--- src/rtl/rf_pkg.sv ---
// -----------------------------------------------------------------------------
// rf_pkg
// Shared constants and types for the register-file dump/clear controller.
//   ADDR_W   : register address width
//   DATA_W   : register data width
//   NUM_REGS : registers walked by one operation (2**ADDR_W)
//   IDX_W    : walk counter width, one bit wider than ADDR_W so the counter
//              can represent NUM_REGS without wrapping
//   state_t  : controller state encoding
//   MODE_*   : values of the mode input sampled with start
// -----------------------------------------------------------------------------
package rf_pkg;

    localparam int ADDR_W   = 5;
    localparam int DATA_W   = 32;
    localparam int NUM_REGS = 2 ** ADDR_W;
    localparam int IDX_W    = ADDR_W + 1;

    typedef enum logic [2:0] {
        IDLE  = 3'd0,
        DUMP  = 3'd1,
        DRAIN = 3'd2,
        CLEAR = 3'd3,
        FIN   = 3'd4
    } state_t;

    localparam logic MODE_DUMP  = 1'b0;
    localparam logic MODE_CLEAR = 1'b1;

endpackage

--- src/rtl/rf_stream_slot.sv ---
// -----------------------------------------------------------------------------
// rf_stream_slot
// Single-entry output register for the debug stream. A load captures a new
// beat and raises m_valid; without a load, a completed handshake empties the
// slot. While m_valid && !m_ready the payload is frozen.
// Ports:
//   clk, rst             : clock, synchronous active-high reset
//   load                 : capture load_* this cycle (caller guarantees the
//                          slot is empty or being emptied)
//   load_data/addr/last  : beat to capture
//   m_ready              : sink ready
//   m_valid/data/addr/last : registered stream outputs
// -----------------------------------------------------------------------------
module rf_stream_slot
    import rf_pkg::*;
(
    input  logic              clk,
    input  logic              rst,
    input  logic              load,
    input  logic [DATA_W-1:0] load_data,
    input  logic [ADDR_W-1:0] load_addr,
    input  logic              load_last,
    input  logic              m_ready,
    output logic              m_valid,
    output logic [DATA_W-1:0] m_data,
    output logic [ADDR_W-1:0] m_addr,
    output logic              m_last
);

    // NOTE: sequential state is updated with non-blocking assignments so every
    // flop samples pre-edge values regardless of process evaluation order.
    always_ff @(posedge clk) begin
        if (rst) begin
            // NOTE: the payload flops are reset too, not just m_valid, because
            // the stream outputs are observable and must read zero after reset.
            m_valid <= 1'b0;
            m_data  <= '0;
            m_addr  <= '0;
            m_last  <= 1'b0;
        end else if (load) begin
            m_valid <= 1'b1;
            m_data  <= load_data;
            m_addr  <= load_addr;
            m_last  <= load_last;
        end else if (m_valid && m_ready) begin
            m_valid <= 1'b0;
        end
    end

endmodule

--- src/rtl/regfile_dump_ctrl.sv ---
// -----------------------------------------------------------------------------
// regfile_dump_ctrl
// Maintenance controller that owns the register file ports while active.
// Dump mode walks read port A1 over every register and streams the values
// out in ascending index order; clear mode walks write port A3 and zeroes
// every register (index 0 included). hold stalls the core meanwhile.
// Ports:
//   clk, rst        : clock, synchronous active-high reset
//   start, mode     : one-cycle request and its mode, sampled only in IDLE
//   busy, hold      : high whenever not IDLE (hold mirrors busy)
//   done            : one-cycle pulse when an operation completes
//   rf_ra / rf_rd   : register file read address / combinational read data
//   rf_we/wa/wd     : register file write enable / address / data
//   m_valid/ready   : stream handshake
//   m_data/addr/last: stream beat payload, last flags index NUM_REGS-1
// -----------------------------------------------------------------------------
module regfile_dump_ctrl
    import rf_pkg::*;
(
    input  logic              clk,
    input  logic              rst,
    input  logic              start,
    input  logic              mode,
    output logic              busy,
    output logic              hold,
    output logic              done,
    output logic [ADDR_W-1:0] rf_ra,
    input  logic [DATA_W-1:0] rf_rd,
    output logic              rf_we,
    output logic [ADDR_W-1:0] rf_wa,
    output logic [DATA_W-1:0] rf_wd,
    output logic              m_valid,
    input  logic              m_ready,
    output logic [DATA_W-1:0] m_data,
    output logic [ADDR_W-1:0] m_addr,
    output logic              m_last
);

    state_t            state;
    state_t            state_next;
    logic [IDX_W-1:0]  idx;
    logic              last_idx;
    logic              load;
    logic              handshake;

    // Compare against the final index explicitly; the extra idx bit exists so
    // the walk never depends on counter wrap-around.
    assign last_idx  = (idx == IDX_W'(NUM_REGS - 1));
    assign handshake = m_valid && m_ready;

    // State register
    always_ff @(posedge clk) begin
        if (rst) begin
            state <= IDLE;
        end else begin
            state <= state_next;
        end
    end

    // Walk counter: restarts at 0 from IDLE, advances on every stream load in
    // DUMP and on every cycle in CLEAR.
    always_ff @(posedge clk) begin
        if (rst) begin
            idx <= '0;
        end else begin
            case (state)
                IDLE:    idx <= '0;
                DUMP:    if (load) idx <= idx + 1'b1;
                CLEAR:   idx <= idx + 1'b1;
                default: idx <= idx;
            endcase
        end
    end

    // Next-state logic
    always_comb begin
        // NOTE: a default assignment ahead of the case keeps every path
        // assigned, so no latch is inferred for state_next.
        state_next = state;
        case (state)
            IDLE: begin
                if (start) begin
                    state_next = (mode == MODE_DUMP) ? DUMP : CLEAR;
                end
            end
            DUMP:    if (load && last_idx) state_next = DRAIN;
            DRAIN:   if (handshake) state_next = FIN;
            CLEAR:   if (last_idx) state_next = FIN;
            FIN:     state_next = IDLE;
            default: state_next = IDLE;
        endcase
    end

    // Output logic
    always_comb begin
        busy  = (state != IDLE);
        hold  = busy;
        done  = (state == FIN);
        rf_we = 1'b0;
        rf_wa = '0;
        rf_wd = '0;
        rf_ra = '0;
        load  = 1'b0;
        case (state)
            DUMP: begin
                rf_ra = idx[ADDR_W-1:0];
                // The slot can take a new beat when empty or when its current
                // beat leaves on this edge.
                load  = !m_valid || m_ready;
            end
            CLEAR: begin
                rf_we = 1'b1;
                rf_wa = idx[ADDR_W-1:0];
            end
            default: ;
        endcase
    end

    rf_stream_slot u_slot (
        .clk       (clk),
        .rst       (rst),
        .load      (load),
        .load_data (rf_rd),
        .load_addr (idx[ADDR_W-1:0]),
        .load_last (last_idx),
        .m_ready   (m_ready),
        .m_valid   (m_valid),
        .m_data    (m_data),
        .m_addr    (m_addr),
        .m_last    (m_last)
    );

endmodule
--- config.mk ---
export PLATFORM = asap7
export DESIGN_NAME = regfile_dump_ctrl
export DESIGN_NICKNAME = d
export VERILOG_FILES = /design/src/rtl/rf_pkg.sv /design/src/rtl/rf_stream_slot.sv /design/src/rtl/regfile_dump_ctrl.sv
export SDC_FILE = /design/constraint.sdc
export NUM_CORES = 1
export LEC_CHECK = 0
export ABC_AREA = 1
export BUFFER_PORTS_ARGS = -buffer_cell BUFx2_ASAP7_75t_R
export CAP_MARGIN = 25
export CORE_ASPECT_RATIO = 1.2
export CORE_MARGIN = 0.75
export CORE_UTILIZATION = 45
export CORNER = WC
export DETAILED_ROUTE_END_ITERATION = 8
export GPL_TIMING_DRIVEN = 0
export PLACE_DENSITY = 0.76
export SYNTH_ARGS = -nofsm -noshare
export SYNTH_HDL_FRONTEND = slang
export SYNTH_SLANG_ARGS = --single-unit
--- constraint.sdc ---
# times in ps, capacitances in fF
create_clock -name clk -period 630 [get_ports clk]
set_clock_uncertainty 15 [all_clocks]
set_input_delay 31.5 -clock clk [delete_from_list [all_inputs] [get_ports clk]]
set_output_delay 31.5 -clock clk [all_outputs]
set_load 10 [all_outputs]
==> results by group <==
Layout
  – Final Non-Filler Cells: 550
  – Final core utilization: 65.9%
  – Layout net count: 516
  – Multi-input gate area: approximately 15 µm²
  – Ratio of cells with drive above 1 in the final layout: 59.8%
  – # fillers: around 440
  – Design Area, Final: ~50 µm²
  – Synth-to-Final Area Change: 41.9%
  – # diodes: 0
  – Commonest non-fill, non-tap cell in the layout: BUFx2
  – Register area: roughly 14 µm²
  – Leading cell types in the layout, fill and taps excluded: 189 x BUFx2, 77 x OA21x2, 55 x INVx1

Timing
  – Final Hold Vio Count: 0
  – Setup TNS: 0 ps
  – Slew headroom: just under 60%
  – Final slew viol count: 0
  – Min Clock Period, post-route: 482 ps
  – Worst-Margin Slew: approximately 130 ps
  – Final setup vio count: 0
  – Final Cycle Share: 76.4%
  – RSZ-0062 raised after global routing: no
  – Max Fclk: ~2100 MHz

Floorplanning
  – Chip height: 11.2 µm
  – Die width: just under 10 µm
  – I/O pins: about 120
  – Starting Density: between 40 and 50%
  – Core Area: between 70 and 80 µm²
  – FP Rows: 35
  – DIE AREA: 108 µm²

Pwr
  – PwrDens: about 9600 nW/µm²
  – Leak: 680 nW
  – Worst VDD drop: 2.31 mV

Routing
  – Final antenna-violating net count: 0
  – DRT Pass-1 Iters: 2
  – Final wirelength: 759 µm
  – DR WL M4: 73 µm
  – Post-DR wirelength/cell: 1.38 µm
  – DR top layer: M5
  – Via count: 2930
  – Via density: 5.33
  – M3 Wirelength: around 370 µm
  – 1st-iter DRT viols: 20
  – WL M2: ~270 µm
  – DRC: 0

Clocking
  – Clk slew on worst S/H paths: 69 ps
  – Clock Latency Late Sink: 84 ps
  – CTS H-tree depth: 2
  – Post-CTS Setup Inserts: 0
  – Clock sink count: 48
  – Cts bufs inserted: 5
  – CTS root buffer: BUFx2
  – CTS tree: done
  – Clock Tree Buf Depth: 2

Global routing
  – Global-route wire length before repair: 1190 µm
  – Largest net degree at the start of global routing: 15
  – All-Layer GR Usage: under 10%
  – Grt ovf: 0
  – Vias in the first global route: 2822

Critical path
  – Worst-path cell chain: INVx2 -> NOR2x1 -> AND3x1 -> BUFx2
  – Required @ worst endpoint: between 500 and 600 ps
  – CP Class: flop to output pin
  – Critical path arrival: about 440 ps
  – R2r setup slk: between 150 and 200 ps
  – Crit path max fanout: 10
  – Worst R2R Path Depth: 8
  – Worst setup EP type: output pin
  – Startpoint types: flop
  – FF-to-FF Start: state[0]$_SDFFE_PP0P_
  – RR Endpoint: u_slot.m_data[27]$_SDFFE_PP0P_
  – Crit-path max cell delay: roughly 130 ps
  – Slowest CP cell: DFFHQNx1

Hold path
  – Hold EP: u_slot.m_data[31]$_SDFFE_PP0P_
  – Class of the most critical hold timing path: input port to flop
  – Hold path startpoint: rf_rd[31]
  – Hold depth: 4

Synthesis
  – YS warnings: 1
  – Yosys top cell area share: roughly two fifths
  – Mapped Cells: ~300
  – Synth Area per Inst: between 0.1 and 0.15 µm²
  – Largest area contributor in the netlist: DFFHQNx1
  – Post-synth cell types: 25
  – Synth area leaders: DFFHQNx1 39%, OA21x2 22%, BUFx2 8.0%, INVx1 6.8%, NOR2x1 5.2%
  – Seq cells post-synth: between 40 and 50
  – Sequential fraction of the synthesis area: around 40%
  – Mapped Area: approximately 36 µm²

Placed design
  – DP HPWL: roughly 550 µm
  – Placed cell area: around 45 µm²
  – Placed cell count: about 500
  – RePlAce Congestion: ~0.53
  – Port bufs: around 90

Outcome
  – Status: finished, final reports clean

Run
  – Max-cap violations: 0
worst max-delay path by stage:
stage                          startpoint                       endpoint  slack [ps]
finish              state[2]$_SDFFE_PP0P_                       rf_wa[4]         148
global route        state[2]$_SDFFE_PP0P_                       rf_wa[4]         131
CTS                 state[2]$_SDFFE_PP0P_                       rf_wa[4]         146
detailed placement  state[0]$_SDFFE_PP0P_  u_slot.m_data[3]$_SDFFE_PP0P_         206
global placement    state[0]$_SDFFE_PP0P_  u_slot.m_addr[2]$_SDFFE_PP0P_         205
floorplan           state[2]$_SDFFE_PP0P_                           hold         213
cell families after synthesis:
logic type / synth area share (%)
buffers and inverters: 19.6
other: 0.123
AOI/OAI and AO/OA: 27.1
DFF: 39.4
and+or+nand+nor: 13.8
stage by stage:
stage | hold WS (ps) | power (mW) | worst slack, ps
floorplan | 45.2 | 0.389 | 213
global placement | 51.3 | 0.436 | 205
detailed placement | 52.1 | 0.437 | 206
CTS | 0.833 | 0.483 | 146
global route | 0.129 | 0.497 | 131
finish | 6.36 | 0.483 | 148
flip-flops by register name, summed over array words and instances, names as in the netlist:
| signal | cells |
|---|---|
| state | 3 |
| u_slot.m_last | 1 |
| u_slot.m_data | 32 |
| u_slot.m_addr | 5 |
| u_slot.m_valid | 1 |
| idx | 6 |
report_power, final:
group | switching, mW | total (mW) | internal [mW]
clock network | 0.0225 | 0.0448 | 0.0223
registers | 0.0118 | 0.135 | 0.124
logic | 0.203 | 0.302 | 0.0986
synthesized netlist by cell type (all sizes together):
cell type / n
OAI21: 6
OA21: 77
TIELO: 1
BUF: 46
DFFHQN: 48
AND2: 2
INV: 61
OA211: 1
AND3: 9
NOR3: 3
NAND2: 8
AO21: 3
AND4: 1
NAND3: 3
NOR2: 22
AOI21: 6
what timing repair did:
action,4_1_cts,5_1_grt
resized for setup,0,0
hold buffers,38,18
hold endpoints to repair,39,18
layout make-up:
class / count / area share [%]
inverters: 61 / 5.58
clock buffers: 8 / 1.97
plain buffers: 46 / 8.24
flip-flops and latches: 48 / 27.8
well taps: 70 / 4.05
tie cells: 32 / 2.78
multi-input cells: 141 / 28.8
repair buffers: 144 / 20.8
routing by layer:
metal | vias up | track usage, %
M7 | - | 0
M6 | 0 | 0
M5 | 0 | 3.50
M4 | 67 | 3.00
M3 | 182 | 17.6
M2 | 1457 | 17.3
M1 | 1224 | -
critical path, delay by kind of cell (launching register included):
kind | cells | cell delay [ps]
buffers and inverters | 2 | 92
DFF | 1 | 128
and+or+nand+nor | 2 | 130
(Power assumes the default switching activity.)
